The PDK used here is ASAP7 with modified .lib files: the timing, capacitance and power values were changed, while the .lef, .gds and wire RC files are unchanged. All results below are for the modified .lib, and differ from what the original PDK gives.

==> src/rtl/tlc_pkg.sv <==
// Shared traffic-light-controller definitions: interval addresses, default intervals, light codes.
// Latency: none (types and constants only).
// Backpressure: not applicable.
package tlc_pkg;

  // Interval register addresses; address 3 is reserved and reads as BASE.
  localparam logic [1:0] BASE_ADD = 2'd0;
  localparam logic [1:0] EXT_ADD  = 2'd1;
  localparam logic [1:0] YEL_ADD  = 2'd2;

  // Power-on interval lengths in seconds.
  localparam int DEF_BASE_SEC = 6;
  localparam int DEF_EXT_SEC  = 3;
  localparam int DEF_YEL_SEC  = 2;

  // Light code shared with the light FSM.
  typedef enum logic [1:0] {
    LIGHT_RED    = 2'd0,
    LIGHT_YELLOW = 2'd1,
    LIGHT_GREEN  = 2'd2,
    LIGHT_OFF    = 2'd3
  } light_t;

  // Map an interval address onto a real entry; the reserved code falls back to BASE.
  function automatic logic [1:0] entry_of(input logic [1:0] addr);
    return (addr == 2'd3) ? BASE_ADD : addr;
  endfunction

endpackage

==> src/rtl/tick_divider.sv <==
// Prescaler producing a one-second tick from the system clock while enabled.
// Latency: tick is combinational from the prescaler register, asserted on the wrap cycle.
// Backpressure: none; clear restarts the second from zero and suppresses the tick that cycle.
module tick_divider #(
  parameter int TICKS_PER_SEC = 50_000_000
) (
  input  logic clk,
  input  logic sys_reset_n,
  input  logic clear,
  input  logic enable,
  output logic tick
);

  localparam int PW = (TICKS_PER_SEC > 1) ? $clog2(TICKS_PER_SEC) : 1;
  localparam logic [PW-1:0] LAST = PW'(TICKS_PER_SEC - 1);

  logic [PW-1:0] presc;

  assign tick = enable && !clear && (presc == LAST);

  // Prescaler: cleared on (re)start or abort, otherwise counts 0..LAST while enabled.
  always_ff @(posedge clk) begin
    if (!sys_reset_n) begin
      presc <= '0;
    end else if (clear) begin
      presc <= '0;
    end else if (enable) begin
      presc <= (presc == LAST) ? '0 : presc + 1'b1;
    end
  end

endmodule

==> src/rtl/interval_timer.sv <==
// Programmable interval timer: counts the selected interval in seconds and pulses expired at the end.
// Latency: expired is high in the cycle after edge start+N*TICKS_PER_SEC; all outputs registered.
// Backpressure: none; start and programming strobes are accepted every cycle, programming aborts the count.
module interval_timer
  import tlc_pkg::*;
#(
  parameter int TICKS_PER_SEC = 50_000_000,
  parameter int CNT_W         = 4,
  parameter int DEF_BASE      = DEF_BASE_SEC,
  parameter int DEF_EXT       = DEF_EXT_SEC,
  parameter int DEF_YEL       = DEF_YEL_SEC
) (
  input  logic             clk,
  input  logic             sys_reset_n,
  input  logic             start_timer,
  input  logic [1:0]       interval_address,
  input  logic             prg_sync_in,
  input  logic [1:0]       prg_sel,
  input  logic [CNT_W-1:0] prg_value,
  output logic             expired,
  output logic             one_hz_enable,
  output logic [CNT_W-1:0] time_left
);

  logic [CNT_W-1:0] base_q, ext_q, yel_q;
  logic [CNT_W-1:0] start_value;
  logic [CNT_W-1:0] prg_clamped;
  logic [CNT_W-1:0] count;
  logic             running;
  logic             tick;

  // A strobe either restarts or aborts the count, so the second restarts from zero in both cases.
  tick_divider #(
    .TICKS_PER_SEC(TICKS_PER_SEC)
  ) u_tick_divider (
    .clk        (clk),
    .sys_reset_n(sys_reset_n),
    .clear      (start_timer | prg_sync_in),
    .enable     (running),
    .tick       (tick)
  );

  assign prg_clamped = (prg_value == '0) ? CNT_W'(1) : prg_value;
  assign time_left   = count;

  // Interval lookup for a start; the reserved address reads BASE.
  always_comb begin
    start_value = base_q;
    case (entry_of(interval_address))
      EXT_ADD: start_value = ext_q;
      YEL_ADD: start_value = yel_q;
      default: start_value = base_q;
    endcase
  end

  // Interval register file: defaults on reset, clamped writes from the programming strobe.
  always_ff @(posedge clk) begin
    if (!sys_reset_n) begin
      base_q <= CNT_W'(DEF_BASE);
      ext_q  <= CNT_W'(DEF_EXT);
      yel_q  <= CNT_W'(DEF_YEL);
    end else if (prg_sync_in) begin
      case (prg_sel)
        BASE_ADD: base_q <= prg_clamped;
        EXT_ADD:  ext_q  <= prg_clamped;
        YEL_ADD:  yel_q  <= prg_clamped;
        default:  ;
      endcase
    end
  end

  // Down-counter with priority programming abort > start > tick; expiry on the tick that leaves zero.
  always_ff @(posedge clk) begin
    if (!sys_reset_n) begin
      count         <= '0;
      running       <= 1'b0;
      expired       <= 1'b0;
      one_hz_enable <= 1'b0;
    end else begin
      expired       <= 1'b0;
      one_hz_enable <= tick;
      if (prg_sync_in) begin
        count   <= '0;
        running <= 1'b0;
      end else if (start_timer) begin
        count   <= start_value;
        running <= 1'b1;
      end else if (tick) begin
        count <= count - 1'b1;
        if (count == CNT_W'(1)) begin
          running <= 1'b0;
          expired <= 1'b1;
        end
      end
    end
  end

endmodule

==> config.mk <==
export PLATFORM = asap7
export DESIGN_NAME = interval_timer
export DESIGN_NICKNAME = d
export VERILOG_FILES = /design/src/rtl/tlc_pkg.sv /design/src/rtl/tick_divider.sv /design/src/rtl/interval_timer.sv
export SDC_FILE = /design/constraint.sdc
export NUM_CORES = 1
export LEC_CHECK = 0
export BUFFER_PORTS_ARGS = -buffer_cell BUFx2_ASAP7_75t_R
export CAP_MARGIN = 20
export CORE_UTILIZATION = 55
export CORNER = WC
export CTS_CLUSTER_SIZE = 28
export DETAILED_ROUTE_END_ITERATION = 8
export HOLD_SLACK_MARGIN = 8.0
export PLACE_DENSITY = 0.81
export SYNTH_ARGS = -nofsm -noshare
export SYNTH_HDL_FRONTEND = slang
export SYNTH_SLANG_ARGS = --single-unit
export WC_NLDM_LIB_FILES = /design/modified/asap7sc7p5t_AO_RVT_SS_nldm_211120.lib /design/modified/asap7sc7p5t_INVBUF_RVT_SS_nldm_220122.lib /design/modified/asap7sc7p5t_OA_RVT_SS_nldm_211120.lib /design/modified/asap7sc7p5t_SIMPLE_RVT_SS_nldm_211120.lib /design/modified/asap7sc7p5t_SEQ_RVT_SS_nldm_220123.lib
==> constraint.sdc <==
# times in ps, capacitances in fF
create_clock -name clk -period 740 [get_ports clk]
set_input_delay 148 -clock clk [delete_from_list [all_inputs] [get_ports clk]]
set_output_delay 148 -clock clk [all_outputs]
set_load 1 [all_outputs]
==> asap7_excerpts/config.mk <==
# Excerpt of asap7/config.mk
# The design's config.mk overrides what is set with ?=.
export DONT_USE_CELLS          = *x1p*_ASAP7* *xp*_ASAP7*
export DONT_USE_CELLS          += SDF* ICG*
export PLACE_DENSITY ?= 0.60
export MIN_ROUTING_LAYER       ?= M2
export MIN_CLK_ROUTING_LAYER   ?= M4
export MAX_ROUTING_LAYER       ?= M7
==> asap7_excerpts/tech.lef <==
# Excerpt of asap7/lef/asap7_tech_1x_201209.lef
LAYER M2
  TYPE ROUTING ;
  DIRECTION HORIZONTAL ;
  WIDTH 0.018 ;
  PITCH 0.045 0.036 ;
END M2
LAYER M3
  TYPE ROUTING ;
  DIRECTION VERTICAL ;
  PITCH 0.036 ;
  WIDTH 0.018 ;
END M3
LAYER M4
  TYPE ROUTING ;
  DIRECTION HORIZONTAL ;
  PITCH 0.048 ;
  WIDTH 0.024 ;
END M4
LAYER M5
  TYPE ROUTING ;
  DIRECTION VERTICAL ;
  PITCH 0.048 ;
  WIDTH 0.024 ;
END M5
LAYER M6
  TYPE ROUTING ;
  DIRECTION HORIZONTAL ;
  PITCH 0.064 ;
  WIDTH 0.032 ;
END M6
LAYER M7
  TYPE ROUTING ;
  DIRECTION VERTICAL ;
  PITCH 0.064 ;
  WIDTH 0.032 ;
  TYPE ROUTING ;
  DIRECTION VERTICAL ;
END M7
# Excerpt of asap7/lef/asap7sc7p5t_28_R_1x_220121a.lef
SITE asap7sc7p5t
  CLASS CORE ;
  SIZE 0.054 BY 0.270 ;
END asap7sc7p5t
==> asap7_excerpts/setRC.tcl <==
# Excerpt of asap7/setRC.tcl
# kohm/um and fF/um, for estimates until the routed wires are extracted.
set_layer_rc -layer M2 -resistance 4.62311E-02 -capacitance 1.84542E-01
set_layer_rc -layer M3 -resistance 3.63251E-02 -capacitance 1.53955E-01
set_layer_rc -layer M4 -resistance 2.03083E-02 -capacitance 1.89434E-01
set_layer_rc -layer M5 -resistance 1.93005E-02 -capacitance 1.71593E-01
set_layer_rc -layer M6 -resistance 1.18619E-02 -capacitance 1.76146E-01
set_layer_rc -layer M7 -resistance 1.25311E-02 -capacitance 1.47030E-01
set_wire_rc -signal -resistance 3.23151E-02 -capacitance 1.73323E-01
set_wire_rc -clock -resistance 5.13971E-02 -capacitance 1.44549E-01
==> asap7_excerpts/modified/cells.lib <==
/* modified .lib (not the original values) */
/* An excerpt, not the whole library; the values are the modified ones that the flow read. Cells:
   for some kinds of gate, the type with the most total area after synthesis of run 1. It also
   covers part of the worst setup path after layout of run 1. Some of that path's arcs have their
   delay table, with only the index points near the path's slews and loads. Where several tables fit
   an arc's edges, the slowest sets its delay; tables that set no delay on this path are left out.
   Further tables are examples, with their first few index points only. Units and nominal
   conditions, the same in each file, are given once. Everything else is left out. */
/* /design/modified/asap7sc7p5t_AO_RVT_SS_nldm_211120.lib (modified) */
library (asap7sc7p5t_AO_RVT_SS_nldm_211120) {
  delay_model : table_lookup;
  capacitive_load_unit (1,ff);
  leakage_power_unit : "1pW";
  time_unit : "1ps";
  voltage_unit : "1V";
  nom_voltage : 0.63;
  lu_table_template (delay_template_7x7_x1) {
    variable_1 : input_net_transition;
    variable_2 : total_output_net_capacitance;
  }
  cell (AO21x1_ASAP7_75t_R) {
    area : 0.08748;
    leakage_power () {
      value : 1882.77;
    }
    pin (Y) {
      direction : output;
      function : "(A1 * A2) + (B)";
      timing () {
        related_pin : "A1";
        timing_sense : positive_unate;
        timing_type : combinational;
        cell_rise (delay_template_7x7_x1) {
          index_1 ("5, 10");
          index_2 ("0.72, 1.44");
          values ( \
            "38.2674, 46.4105", \
            "40.2257, 48.3736" \
          );
        }
      }
    }
    pin (A1) {
      direction : input;
      capacitance : 0.380734;
    }
    pin (A2) {
      direction : input;
      capacitance : 0.390906;
    }
    pin (B) {
      direction : input;
      capacitance : 0.391564;
    }
  }
}
/* /design/modified/asap7sc7p5t_INVBUF_RVT_SS_nldm_220122.lib (modified) */
library (asap7sc7p5t_INVBUF_RVT_SS_nldm_211120) {
  lu_table_template (delay_template_7x7_x1) {
    variable_1 : input_net_transition;
    variable_2 : total_output_net_capacitance;
  }
  power_lut_template (power_template_7x7_x1) {
    variable_1 : input_transition_time;
    variable_2 : total_output_net_capacitance;
  }
  cell (BUFx2_ASAP7_75t_R) {
    area : 0.0729;
    leakage_power () {
      value : 1980.2;
    }
    pin (Y) {
      direction : output;
      function : "A";
      timing () {
        related_pin : "A";
        timing_sense : positive_unate;
        timing_type : combinational;
        cell_rise (delay_template_7x7_x1) {
          index_1 ("5, 10, 20");
          index_2 ("1.44, 2.88, 5.76");
          values ( \
            "28.8004, 35.0517, 46.4512", \
            "31.039, 37.3182, 48.6004", \
            "35.2785, 41.5011, 52.9111" \
          );
        }
      }
      internal_power () {
        related_pin : "A";
        rise_power (power_template_7x7_x1) {
          index_1 ("5, 10, 20");
          index_2 ("1.44, 2.88, 5.76");
          values ( \
            "0.0903764, 0.0944929, 0.0977143", \
            "0.0891271, 0.0931055, 0.0963613", \
            "0.0863782, 0.0897494, 0.0931867" \
          );
        }
      }
    }
    pin (A) {
      direction : input;
      capacitance : 0.37481;
    }
  }
  cell (INVx1_ASAP7_75t_R) {
    area : 0.04374;
    leakage_power () {
      value : 954.663;
    }
    pin (Y) {
      direction : output;
      function : "!A";
      timing () {
        related_pin : "A";
        timing_sense : negative_unate;
        timing_type : combinational;
        cell_rise (delay_template_7x7_x1) {
          index_1 ("5, 10");
          index_2 ("0.72, 1.44");
          values ( \
            "14.5066, 21.35", \
            "17.09, 23.9806" \
          );
        }
      }
    }
    pin (A) {
      direction : input;
      capacitance : 0.503526;
    }
  }
}
/* /design/modified/asap7sc7p5t_OA_RVT_SS_nldm_211120.lib (modified) */
library (asap7sc7p5t_OA_RVT_SS_nldm_211120) {
  lu_table_template (delay_template_7x7_x1) {
    variable_1 : input_net_transition;
    variable_2 : total_output_net_capacitance;
  }
  cell (OA211x2_ASAP7_75t_R) {
    area : 0.11664;
    leakage_power () {
      value : 2828.35;
    }
    pin (Y) {
      direction : output;
      function : "(A1 * B * C) + (A2 * B * C)";
      timing () {
        related_pin : "A1";
        timing_sense : positive_unate;
        timing_type : combinational;
        cell_rise (delay_template_7x7_x1) {
          index_1 ("5, 10, 20");
          index_2 ("1.44, 2.88");
          values ( \
            "51.0758, 59.8838", \
            "52.9489, 61.7354", \
            "56.9466, 65.7588" \
          );
        }
      }
    }
    pin (A1) {
      direction : input;
      capacitance : 0.389165;
    }
    pin (A2) {
      direction : input;
      capacitance : 0.414007;
    }
    pin (B) {
      direction : input;
      capacitance : 0.31385;
    }
    pin (C) {
      direction : input;
      capacitance : 0.322634;
    }
  }
}
/* /design/modified/asap7sc7p5t_SIMPLE_RVT_SS_nldm_211120.lib (modified) */
library (asap7sc7p5t_SIMPLE_RVT_SS_nldm_211120) {
  lu_table_template (delay_template_7x7_x1) {
    variable_1 : input_net_transition;
    variable_2 : total_output_net_capacitance;
  }
  power_lut_template (power_template_7x7_x1) {
    variable_1 : input_transition_time;
    variable_2 : total_output_net_capacitance;
  }
  cell (AND2x2_ASAP7_75t_R) {
    area : 0.08748;
    pin (Y) {
      direction : output;
      function : "(A * B)";
      timing () {
        related_pin : "B";
        timing_sense : positive_unate;
        timing_type : combinational;
        cell_rise (delay_template_7x7_x1) {
          index_1 ("10, 20, 40");
          index_2 ("1.44, 2.88");
          values ( \
            "27.5672, 32.8516", \
            "30.562, 35.8319", \
            "36.4137, 41.662" \
          );
        }
      }
    }
    pin (A) {
      direction : input;
      capacitance : 0.299822;
    }
    pin (B) {
      direction : input;
      capacitance : 0.32856;
    }
  }
  cell (AND3x1_ASAP7_75t_R) {
    area : 0.08748;
    leakage_power () {
      value : 1357.02;
    }
    pin (Y) {
      direction : output;
      function : "(A * B * C)";
    }
    pin (A) {
      direction : input;
      capacitance : 0.367608;
    }
    pin (B) {
      direction : input;
      capacitance : 0.342459;
    }
    pin (C) {
      direction : input;
      capacitance : 0.34193;
    }
  }
  cell (NAND2x1_ASAP7_75t_R) {
    area : 0.08748;
    leakage_power () {
      value : 1529.85;
    }
    pin (Y) {
      direction : output;
      function : "(!A) + (!B)";
      timing () {
        related_pin : "A";
        timing_sense : negative_unate;
        timing_type : combinational;
        cell_rise (delay_template_7x7_x1) {
          index_1 ("5, 10");
          index_2 ("0.72, 1.44, 2.88");
          values ( \
            "23.701, 31.2163, 45.9302", \
            "26.3044, 33.8842, 48.6592" \
          );
        }
      }
      internal_power () {
        related_pin : "B";
        rise_power (power_template_7x7_x1) {
          index_1 ("5, 10, 20");
          index_2 ("0.72, 1.44, 2.88");
          values ( \
            "0.139351, 0.143709, 0.14688", \
            "0.133628, 0.139085, 0.142865", \
            "0.129183, 0.132127, 0.137638" \
          );
        }
      }
    }
    pin (A) {
      direction : input;
      capacitance : 0.934148;
    }
    pin (B) {
      direction : input;
      capacitance : 0.933688;
    }
  }
  cell (NOR2x1_ASAP7_75t_R) {
    area : 0.08748;
    leakage_power () {
      value : 1704.19;
    }
    pin (Y) {
      direction : output;
      function : "(!A * !B)";
      timing () {
        related_pin : "A";
        timing_sense : negative_unate;
        timing_type : combinational;
        cell_rise (delay_template_7x7_x1) {
          index_1 ("5, 10");
          index_2 ("0.72, 1.44, 2.88");
          values ( \
            "25.1005, 33.4706, 50.0283", \
            "28.0382, 36.4705, 53.0962" \
          );
        }
      }
    }
    pin (A) {
      direction : input;
      capacitance : 0.695752;
    }
    pin (B) {
      direction : input;
      capacitance : 0.707184;
    }
  }
  cell (OR3x1_ASAP7_75t_R) {
    area : 0.08748;
    leakage_power () {
      value : 1502.17;
    }
    pin (Y) {
      direction : output;
      function : "(A) + (B) + (C)";
    }
    pin (A) {
      direction : input;
      capacitance : 0.422868;
    }
    pin (B) {
      direction : input;
      capacitance : 0.393395;
    }
    pin (C) {
      direction : input;
      capacitance : 0.393796;
    }
  }
  cell (OR4x1_ASAP7_75t_R) {
    area : 0.10206;
    pin (Y) {
      direction : output;
      function : "(A) + (B) + (C) + (D)";
      timing () {
        related_pin : "A";
        timing_sense : positive_unate;
        timing_type : combinational;
        cell_fall (delay_template_7x7_x1) {
          index_1 ("20, 40, 80");
          index_2 ("0.72, 1.44, 2.88");
          values ( \
            "85.8861, 96.2249, 112.799", \
            "93.8718, 104.194, 120.736", \
            "110.312, 120.886, 137.692" \
          );
        }
      }
      timing () {
        related_pin : "C";
        timing_sense : positive_unate;
        timing_type : combinational;
        cell_fall (delay_template_7x7_x1) {
          index_1 ("40, 80, 160, 320");
          index_2 ("1.44, 2.88, 5.76, 11.52, 23.04");
          values ( \
            "112.274, 128.855, 156.252, 204.759, 297.152", \
            "122.951, 139.627, 167.229, 215.835, 308.181", \
            "138.021, 155.575, 184.087, 233.741, 326.614", \
            "162.794, 181.31, 210.737, 261.213, 354.962" \
          );
        }
      }
    }
    pin (A) {
      direction : input;
      capacitance : 0.426571;
    }
    pin (B) {
      direction : input;
      capacitance : 0.392608;
    }
    pin (C) {
      direction : input;
      capacitance : 0.389507;
    }
    pin (D) {
      direction : input;
      capacitance : 0.404208;
    }
  }
  cell (XOR2x2_ASAP7_75t_R) {
    area : 0.16038;
    leakage_power () {
      value : 5858.92;
    }
    pin (Y) {
      direction : output;
      function : "(A * !B) + (!A * B)";
      timing () {
        related_pin : "B";
        timing_sense : negative_unate;
        timing_type : combinational;
        when : "A";
        cell_rise (delay_template_7x7_x1) {
          index_1 ("40, 80");
          index_2 ("1.44, 2.88");
          values ( \
            "72.5193, 79.7389", \
            "84.504, 91.7054" \
          );
        }
      }
    }
    pin (A) {
      direction : input;
      capacitance : 0.779475;
    }
    pin (B) {
      direction : input;
      capacitance : 0.829064;
    }
  }
}
/* /design/modified/asap7sc7p5t_SEQ_RVT_SS_nldm_220123.lib (modified) */
library (asap7sc7p5t_SEQ_RVT_SS_nldm_220123) {
  lu_table_template (delay_template_7x7) {
    variable_1 : input_net_transition;
    variable_2 : total_output_net_capacitance;
  }
  power_lut_template (passive_power_template_7x1) {
    variable_1 : input_transition_time;
  }
  cell (DFFHQNx1_ASAP7_75t_R) {
    area : 0.2916;
    leakage_power () {
      value : 3305.65;
    }
    pin (QN) {
      direction : output;
      function : "IQN";
      timing () {
        related_pin : "CLK";
        timing_sense : non_unate;
        timing_type : rising_edge;
        cell_fall (delay_template_7x7) {
          index_1 ("20, 40, 80");
          index_2 ("0.72, 1.44, 2.88");
          values ( \
            "98.9188, 109.963, 127.361", \
            "108.005, 119.044, 136.446", \
            "122.155, 133.182, 150.577" \
          );
        }
      }
    }
    pin (CLK) {
      direction : input;
      capacitance : 0.437705;
      internal_power () {
        when : "(!D * !QN)";
        fall_power (passive_power_template_7x1) {
          index_1 ("5, 10, 20");
          values ( \
            "0.28432, 0.282995, 0.280414" \
          );
        }
      }
    }
    pin (D) {
      direction : input;
      capacitance : 0.514231;
    }
    ff (IQN,IQNN) {
      clocked_on : "CLK";
      next_state : "!D";
    }
  }
}
# results with the modified .lib
# Cells and area after synthesis of run 1, for the excerpt's cell types
[synth_cell_usage]
columns = ["cell_type", "n", "total_area_um2"]
rows = [
  ["DFFHQNx1", 45, 13.122],
  ["BUFx2", 41, 2.989],
  ["NAND2x1", 26, 2.274],
  ["AND3x1", 23, 2.012],
  ["OR3x1", 23, 2.012],
  ["OR4x1", 15, 1.531],
  ["OA211x2", 11, 1.283],
  ["AND2x2", 13, 1.137],
  ["XOR2x2", 7, 1.123],
  ["INVx1", 25, 1.094],
  ["NOR2x1", 12, 1.050],
  ["AO21x1", 7, 0.612],
  ["other types (12)", 41, 4.680],
  ["total", 289, 34.919],
]

# Worst setup path after layout of run 1, arc by arc
# Loads are pin plus wire capacitance. Wire resistance can move a delay away from a plain table lookup.
[layout_launch]
kind = "register to register"
launch_clock_arrival_ps = 95.1
[layout_arcs]
columns = ["cell_type", "arc", "edge_in_out", "input_wire_delay_ps", "input_slew_ps", "fanout", "output_load_fF", "arc_delay_ps", "t_out_ps"]
rows = [
  ["DFFHQNx1", "CLK to QN", "rise to fall", 0.0, 75.5, 4, 2.87, 148.7, 243.8],
  ["OR4x1", "A to Y", "fall to fall", 0.2, 73.2, 2, 1.82, 122.4, 366.5],
  ["OR4x1", "C to Y", "fall to fall", 0.1, 57.8, 10, 6.89, 170.3, 536.9],
  ["OR4x1", "C to Y", "fall to fall", 0.8, 141.4, 3, 2.05, 141.9, 679.6],
  ["XOR2x2", "B to Y", "fall to rise", 0.1, 64.3, 1, 0.42, 74.7, 754.4],
  ["AND2x2", "B to Y", "rise to rise", 0.0, 17.5, 1, 0.57, 26.6, 781.0],
]
[layout_path_end]
arrival_ps = 781.1
required_time_ps = 811.8
path_slack_ps = 30.7

# results with the modified .lib
==> impl_metrics.csv, run 1 <==
group,metric,value,unit
placed_design,portBuffers,17,
yosys,synth_top_area_share,37.58,%
drt,via_per_inst,6.712,
floorplanning,fp.dieW,9.968,um
timing,max_freq,1410,MHz
floorplanning,die_y,9.968,um
grt,grt_pass1_vias,2092,
run_status,status,"finished, final reports clean",
timing,relSlewSlack,45.25,%
grt,grt_use_total,6.800,%
flow_run,max-cap-violations,0,
timing,clock-skew-final,10.17,ps
setup_path,r2r_start,"u_tick_divider.presc[3]",
drt,antenna_left,0,
clock_tree,cts.clk_slew.worst_paths,77,ps
timing,whs,97.69,ps
final_layout,instances_no_fill,333,
placed_design,place_hpwl,372,um
placed_design,gp_congestion,0.5573,
pwr,p_total,76.56,uW
timing,slew_viol_final,0,
yosys,synth.avg_cell_area,0.1208,um2
clock_tree,ctsResizeCount,0,
setup_path,cp_slowest_cell,"OR4x1",
drt,dr.pass1.iters,2,
floorplanning,die-area,99.36,um2
clock_tree,cts_tree,"built",
setup_path,max_stage_delay,170,ps
setup_path,setup.worst_path.start_class,"flop",
setup_path,rr_worst_depth,5,
final_layout,drive_gt1_share,25.82,%
yosys,synth-seq-cells,45,
clock_tree,numCtsBuffers,5,
pwr,p_per_area,2111,nW/um2
final_layout,diodes,0,
clock_tree,max-clock-path-buffers,2,
clock_tree,postCtsSetupBuffers,0,
setup_path,cp_top_family,"simple AND/OR/NAND/NOR gates",
hold_path,holdPathEnd,"base_q[2]",
setup_path,rrSetupSlack,31,ps
setup_path,path_buf_inv,0,
final_layout,fin_nets,286,
setup_path,crit_top_cell,"OR4x1",
yosys,yosys.area.top_type,"DFFHQNx1",
yosys,yosysWarningCount,1,
final_layout,design_area,36.26,um2
placed_design,place_inst,325,
yosys,ys_types,24,
floorplanning,core_area,62.15,um2
yosys,synthArstFlopShare,0,%
drt,vias,2235,
floorplanning,initial_utilization,56.18,%
yosys,yosys_most_used_dff,"DFFHQNx1",
floorplanning,rows,29,
timing,fin_setup_tns,0,ps
yosys,yosysSeqAreaShare,37.58,%
drt,drt-initial-drc-count,55,
pwr,leakage,509.7,nW
yosys,synth_area_leaders,"DFFHQNx1 (38%), BUFx2 (8.6%), NAND2x1 (6.5%), AND3x1 (5.8%), OR3x1 (5.8%)",
final_layout,area_growth_syn_to_layout,3.842,%
hold_path,hold_class,"in2reg",
drt,drc,0,
floorplanning,io_pins,18,
hold_path,min_from,"sys_reset_n",
timing,fin_crit_sh,95.85,%
timing,final_hold_viol_count,0,
timing,rsz0062_at_grt,"no",
setup_path,crit_path_max_fanout,10,
setup_path,required,812,ps
setup_path,rr_endpoint,"u_tick_divider.presc[15]",
yosys,syn_area,34.92,um2
yosys,synth_nets,301,
hold_path,whs_path_depth,2,
timing,tightest_slew,175.2,ps
setup_path,crit_arrival,781,ps
setup_path,critPathCaptureType,"flop",
timing,finalSetupViolCount,0,
clock_tree,hold_buffers,0,
drt,drt-total-wl,515,um
clock_tree,clock_latency,96,ps
grt,grt_max_degree,17,
clock_tree,cts.sinks,45,
grt,grt-ovfl-total,0,
yosys,synth_cells,289,
drt,post_drt_wl_per_cell,1.547,um
clock_tree,cts_max_level,2,
clock_tree,clock_tree.root_cell,"BUFx2",
placed_design,place_area,35.15,um2
pwr,irDropWorstVdd,0.8149,mV
setup_path,critPathKind,"reg2reg",
timing,finalCriticalPeriod,709.3,ps
setup_path,crit_chain,"OR4x1 -> OR4x1 -> OR4x1 -> XOR2x2 -> AND2x2",
grt,grt_pass1_wl,892,um
## worst max-delay path by stage
stage	endpoint	cells after the start	from	slack [ps]
after floorplan	u_tick_divider.presc[22]	6	u_tick_divider.presc[3]	85
after global placement	u_tick_divider.presc[25]	5	u_tick_divider.presc[3]	53
after detailed placement	u_tick_divider.presc[25]	5	u_tick_divider.presc[3]	46
after CTS	u_tick_divider.presc[15]	5	u_tick_divider.presc[3]	32
after global routing	u_tick_divider.presc[15]	5	u_tick_divider.presc[3]	15
final	u_tick_divider.presc[15]	5	u_tick_divider.presc[3]	31
## worst reg2reg max path: cells and delay by family, from the launching register on
family / cells / stage delay [ps]
XOR/XNOR: 1 / 75
flip-flops: 1 / 149
AND/OR/NAND/NOR: 4 / 462
## kinds of logic after synthesis
| kind of cell | share of synthesized area (%) |
|---|---|
| and+or+nand+nor | 34.15 |
| buffers and inverters | 11.69 |
| AOI/OAI and AO/OA | 13.36 |
| xor gates and xnor gates | 3.215 |
| DFF | 37.58 |
## power by group
part | leakage, nW | switching (mW) | total [mW] | internal [mW]
sequential | 125 | 0.000671 | 0.0371 | 0.0363
combinational | 363 | 0.00389 | 0.00724 | 0.00299
clock | 22.2 | 0.0181 | 0.0322 | 0.0141
## layer usage
| metal | global-route usage (%) | wire length, um | share of wire (%) |
|---|---|---|---|
| M4 | 2.054 | 39 | 7.6 |
| M6 | 0 | 0 | 0 |
| M7 | 0 | 0 | 0 |
| M5 | 2.228 | 16 | 3.1 |
| M2 | 16.14 | 220 | 43 |
| M3 | 12.76 | 239 | 46 |
## layout by cell type (no fill, tap or decap)
master    synthesis  layout
AND2x2           13      13
AND3x1           23      23
AND4x1            6       6
AND5x1            2       2
AO21x1            7       7
AO221x1           3       3
AO32x1            1       1
AOI21x1           1       1
AOI221x1          1       1
BUFx10            0       1
BUFx2            41      22
BUFx24            0       1
BUFx6f            0       2
DFFHQNx1         45      45
INVx1            25      25
INVx5             0       1
NAND2x1          26      26
NOR2x1           12      12
NOR2x2            1       1
NOR3x1            1       1
OA211x2          11      11
OA21x2            6       6
OAI21x1          11      11
OR2x2             6       6
OR3x1            23      23
OR4x1            15      15
OR5x1             2       2
XOR2x2            7       7
## per-stage QoR
step	util (%)	worst slack (ps)
4_1_cts	58.34	32.15
6_report	58.34	30.73
3_5_place_dp	56.56	46.34
5_1_grt	58.34	14.84
3_3_place_gp	56.56	53.16
2_1_floorplan	-	85.07
## Yosys cell counts (6+ instances only)
| library cell | count |
|---|---|
| OR3x1 | 23 |
| AND4x1 | 6 |
| OAI21x1 | 11 |
| OR2x2 | 6 |
| OR4x1 | 15 |
| DFFHQNx1 | 45 |
| AO21x1 | 7 |
| AND2x2 | 13 |
| XOR2x2 | 7 |
| OA21x2 | 6 |
| AND3x1 | 23 |
| BUFx2 | 41 |
| NOR2x1 | 12 |
| INVx1 | 25 |
| NAND2x1 | 26 |
| OA211x2 | 11 |
## registers in the layout, summed over array words and instances (netlist names)
| register | flops |
|---|---|
| u_tick_divider.presc | 26 |
| base_q | 4 |
| ext_q | 4 |
| time_left | 4 |
| yel_q | 4 |
| expired | 1 |
| one_hz_enable | 1 |
| running | 1 |
## layout make-up
type | instances | area, um2
clock inverters | 1 | 0.1021
flip-flops and latches | 45 | 13.12
well taps | 58 | 1.691
fillers | 330 | 25.89
clock buffers | 7 | 1.006
multi-input cells | 178 | 17.71
inverters | 25 | 1.094
repair buffers | 19 | 1.531
No activity file was read; power rests on OpenSTA's default activity.
==> run 2, diff against run 1 <==
--- a/config.mk
+++ b/config.mk
@@ -13,6 +13,7 @@
 export DETAILED_ROUTE_END_ITERATION = 8
 export HOLD_SLACK_MARGIN = 8.0
 export PLACE_DENSITY = 0.81
+export REMOVE_ABC_BUFFERS = 1
 export SYNTH_ARGS = -nofsm -noshare
 export SYNTH_HDL_FRONTEND = slang
 export SYNTH_SLANG_ARGS = --single-unit
# results with the modified .lib
==> run 2 against run 1 <==
Non-clock buffer count down 1. Combinational power down 2%. Final cell count shrank 0.90%. Clock skew is 1.0 ps lower. Worst setup slack improved by 31 ps. Total power down 16%. Clock power down 38%. First-iteration DRC count increased by 73%. Die area unchanged. Maximum frequency up 4.5%. Sequential power barely moved. Largest cell class unchanged.
==> impl_metrics.csv, run 2 (same netlist as run 1, synthesis figures left out) <==
group,metric,value,unit
timing,fin_setup_tns,0,ps
pwr,p_per_area,1812,nW/um2
clock_tree,postCtsSetupBuffers,0,
pwr,pwr-share-clk,31.2,%
floorplanning,initial_utilization,56.18,%
timing,slew_viol_final,0,
drt,drt-total-wl,508,um
setup_path,crit_path_start,"u_tick_divider.presc[3]",
hold_path,min_from,"sys_reset_n",
setup_path,critPathCaptureType,"flop",
drt,vias,2174,
timing,setup_slack,61.33,ps
clock_tree,cts.clk_slew.worst_paths,68,ps
floorplanning,fp.dieW,9.968,um
setup_path,cp_top_family,"simple AND/OR/NAND/NOR gates",
floorplanning,io_pins,18,
timing,clock-skew-final,9.129,ps
timing,max_freq,1473,MHz
clock_tree,hold_buffers,0,
final_layout,drive_gt1_share,25.00,%
placed_design,place_hpwl,385.2,um
final_layout,layout_common_cells,"DFFHQNx1 (45), NAND2x1 (26), INVx1 (25), OR3x1 (23), AND3x1 (23)",
placed_design,portBuffers,17,
hold_path,hold_class,"in2reg",
drt,drc,0,
clock_tree,clock_latency,94,ps
floorplanning,die_y,9.968,um
pwr,switchingPower,20.66,uW
grt,grt_max_degree,17,
floorplanning,core_area,62.15,um2
clock_tree,ctsResizeCount,0,
final_layout,diodes,0,
drt,via_per_inst,6.588,
drt,post_drt_wl_per_cell,1.539,um
pwr,intPower,43.09,uW
final_layout,largest_reg_flops,26,
pwr,pwr-share-seq,57.8,%
drt,dr.pass1.iters,3,
clock_tree,cts_max_level,2,
pwr,irDropWorstVdd,0.5185,mV
final_layout,fin_nets,285,
final_layout,top_register,"u_tick_divider.presc",
setup_path,critPathKind,"reg2reg",
run_status,status,"finished, final reports clean",
clock_tree,max-clock-path-buffers,2,
placed_design,post-place-ws,74.14,ps
grt,grt_use_total,6.590,%
timing,rsz0062_at_grt,"no",
clock_tree,clock_tree.root_cell,"BUFx2",
pwr,combPwrFrac,11.0,%
final_layout,instances_no_fill,330,
setup_path,crit_path_max_fanout,10,
placed_design,gp_congestion,0.5765,
pwr,switching_share,32.16,%
setup_path,crit_arrival,748,ps
drt,antenna_left,0,
final_layout,final_common_cell,"DFFHQNx1",
flow_run,max-cap-violations,0,
setup_path,crit_chain,"OR4x1 -> OR4x1 -> BUFx6f -> OR4x1 -> NAND2x1 -> AND3x1",
drt,drt-initial-drc-count,95,
final_layout,area_growth_syn_to_layout,1.503,%
timing,relSlewSlack,45.50,%
grt,grt_pass1_wl,860,um
setup_path,r2r_start,"u_tick_divider.presc[3]",
timing,final_hold_viol_count,0,
clock_tree,numCtsBuffers,5,
pwr,p_total,64.24,uW
pwr,leakage,490.2,nW
setup_path,max_stage_delay,145,ps
timing,finalSetupViolCount,0,
placed_design,place_inst,324,
setup_path,crit_top_cell,"OR4x1",
timing,tightest_slew,174.4,ps
timing,fin_crit_sh,91.71,%
setup_path,setup.worst_path.start_class,"flop",
timing,finalCriticalPeriod,678.7,ps
clock_tree,cts_tree,"built",
setup_path,required,810,ps
floorplanning,die-area,99.36,um2
clock_tree,cts.sinks,45,
floorplanning,rows,29,
grt,grt-ovfl-total,0,
grt,grt_pass1_vias,2025,
setup_path,cp_slowest_cell,"DFFHQNx1",
setup_path,path_buf_inv,1,
==> run 2: cell types whose count changed in the layout (fill, tap and decap cells not counted), sizes merged <==
cell | previous run | this run
BUF | 26 | 23
==> run 2: path summary, 6_finish.rpt <==
| path | end | slack (ps) | cells after the start |
|---|---|---|---|
| worst min-delay path | base_q[2] | 99 | 2 |
| worst max-delay path | u_tick_divider.presc[11] | 61 | 6 |
| worst min register to register | u_tick_divider.presc[23] | 118 | 2 |
| worst max register to register | u_tick_divider.presc[11] | 61 | 6 |
==> run 2: through the flow <==
stage	hold slack, ps	utilization [%]	area, um2
floorplan	116.5	-	31.93
global placement	120.1	56.32	35.01
detailed placement	120.7	56.32	35.01
CTS	100.4	57.03	35.44
global route	93.56	57.03	35.44
finish	99.38	57.03	35.44
==> run 2: worst register-to-register path, stage delays in order, from the launching register on <==
cell      delay (ps)
DFFHQNx1         145
OR4x1            123
OR4x1            142
BUFx6f            61
OR4x1            109
NAND2x1           36
AND3x1            39
==> run 2: metal layers <==
metal  share of wire [%]  vias up  wire [um]  GRT usage, %
M1                     -      929          -             -
M2                    44     1154        223         15.29
M3                    46       72        236         12.48
M4                   6.3       19         32         2.054
M5                   3.1        0         16         2.356
M6                     0        0          0             0
M7                     0        -          0             0
==> run 2: layout make-up <==
| type | count | area, um2 |
|---|---|---|
| Tap cell | 58 | 1.691 |
| Multi-Input combinational cell | 178 | 17.71 |
| Inverter | 25 | 1.094 |
| Fill cell | 329 | 26.71 |
| Clock inverter | 1 | 0.07290 |
| Timing Repair Buffer | 18 | 1.385 |
| Sequential cell | 45 | 13.12 |
| Clock buffer | 5 | 0.3645 |
==> run 2: power by group through the flow <==
stage               clock network [mW]  registers, mW  logic (mW)
floorplan                            0         0.0385     0.00495
global placement                     0         0.0386     0.00695
detailed placement                   0         0.0386     0.00703
CTS                             0.0203         0.0371     0.00706
global route                    0.0221         0.0372     0.00750
finish                          0.0201         0.0371     0.00706
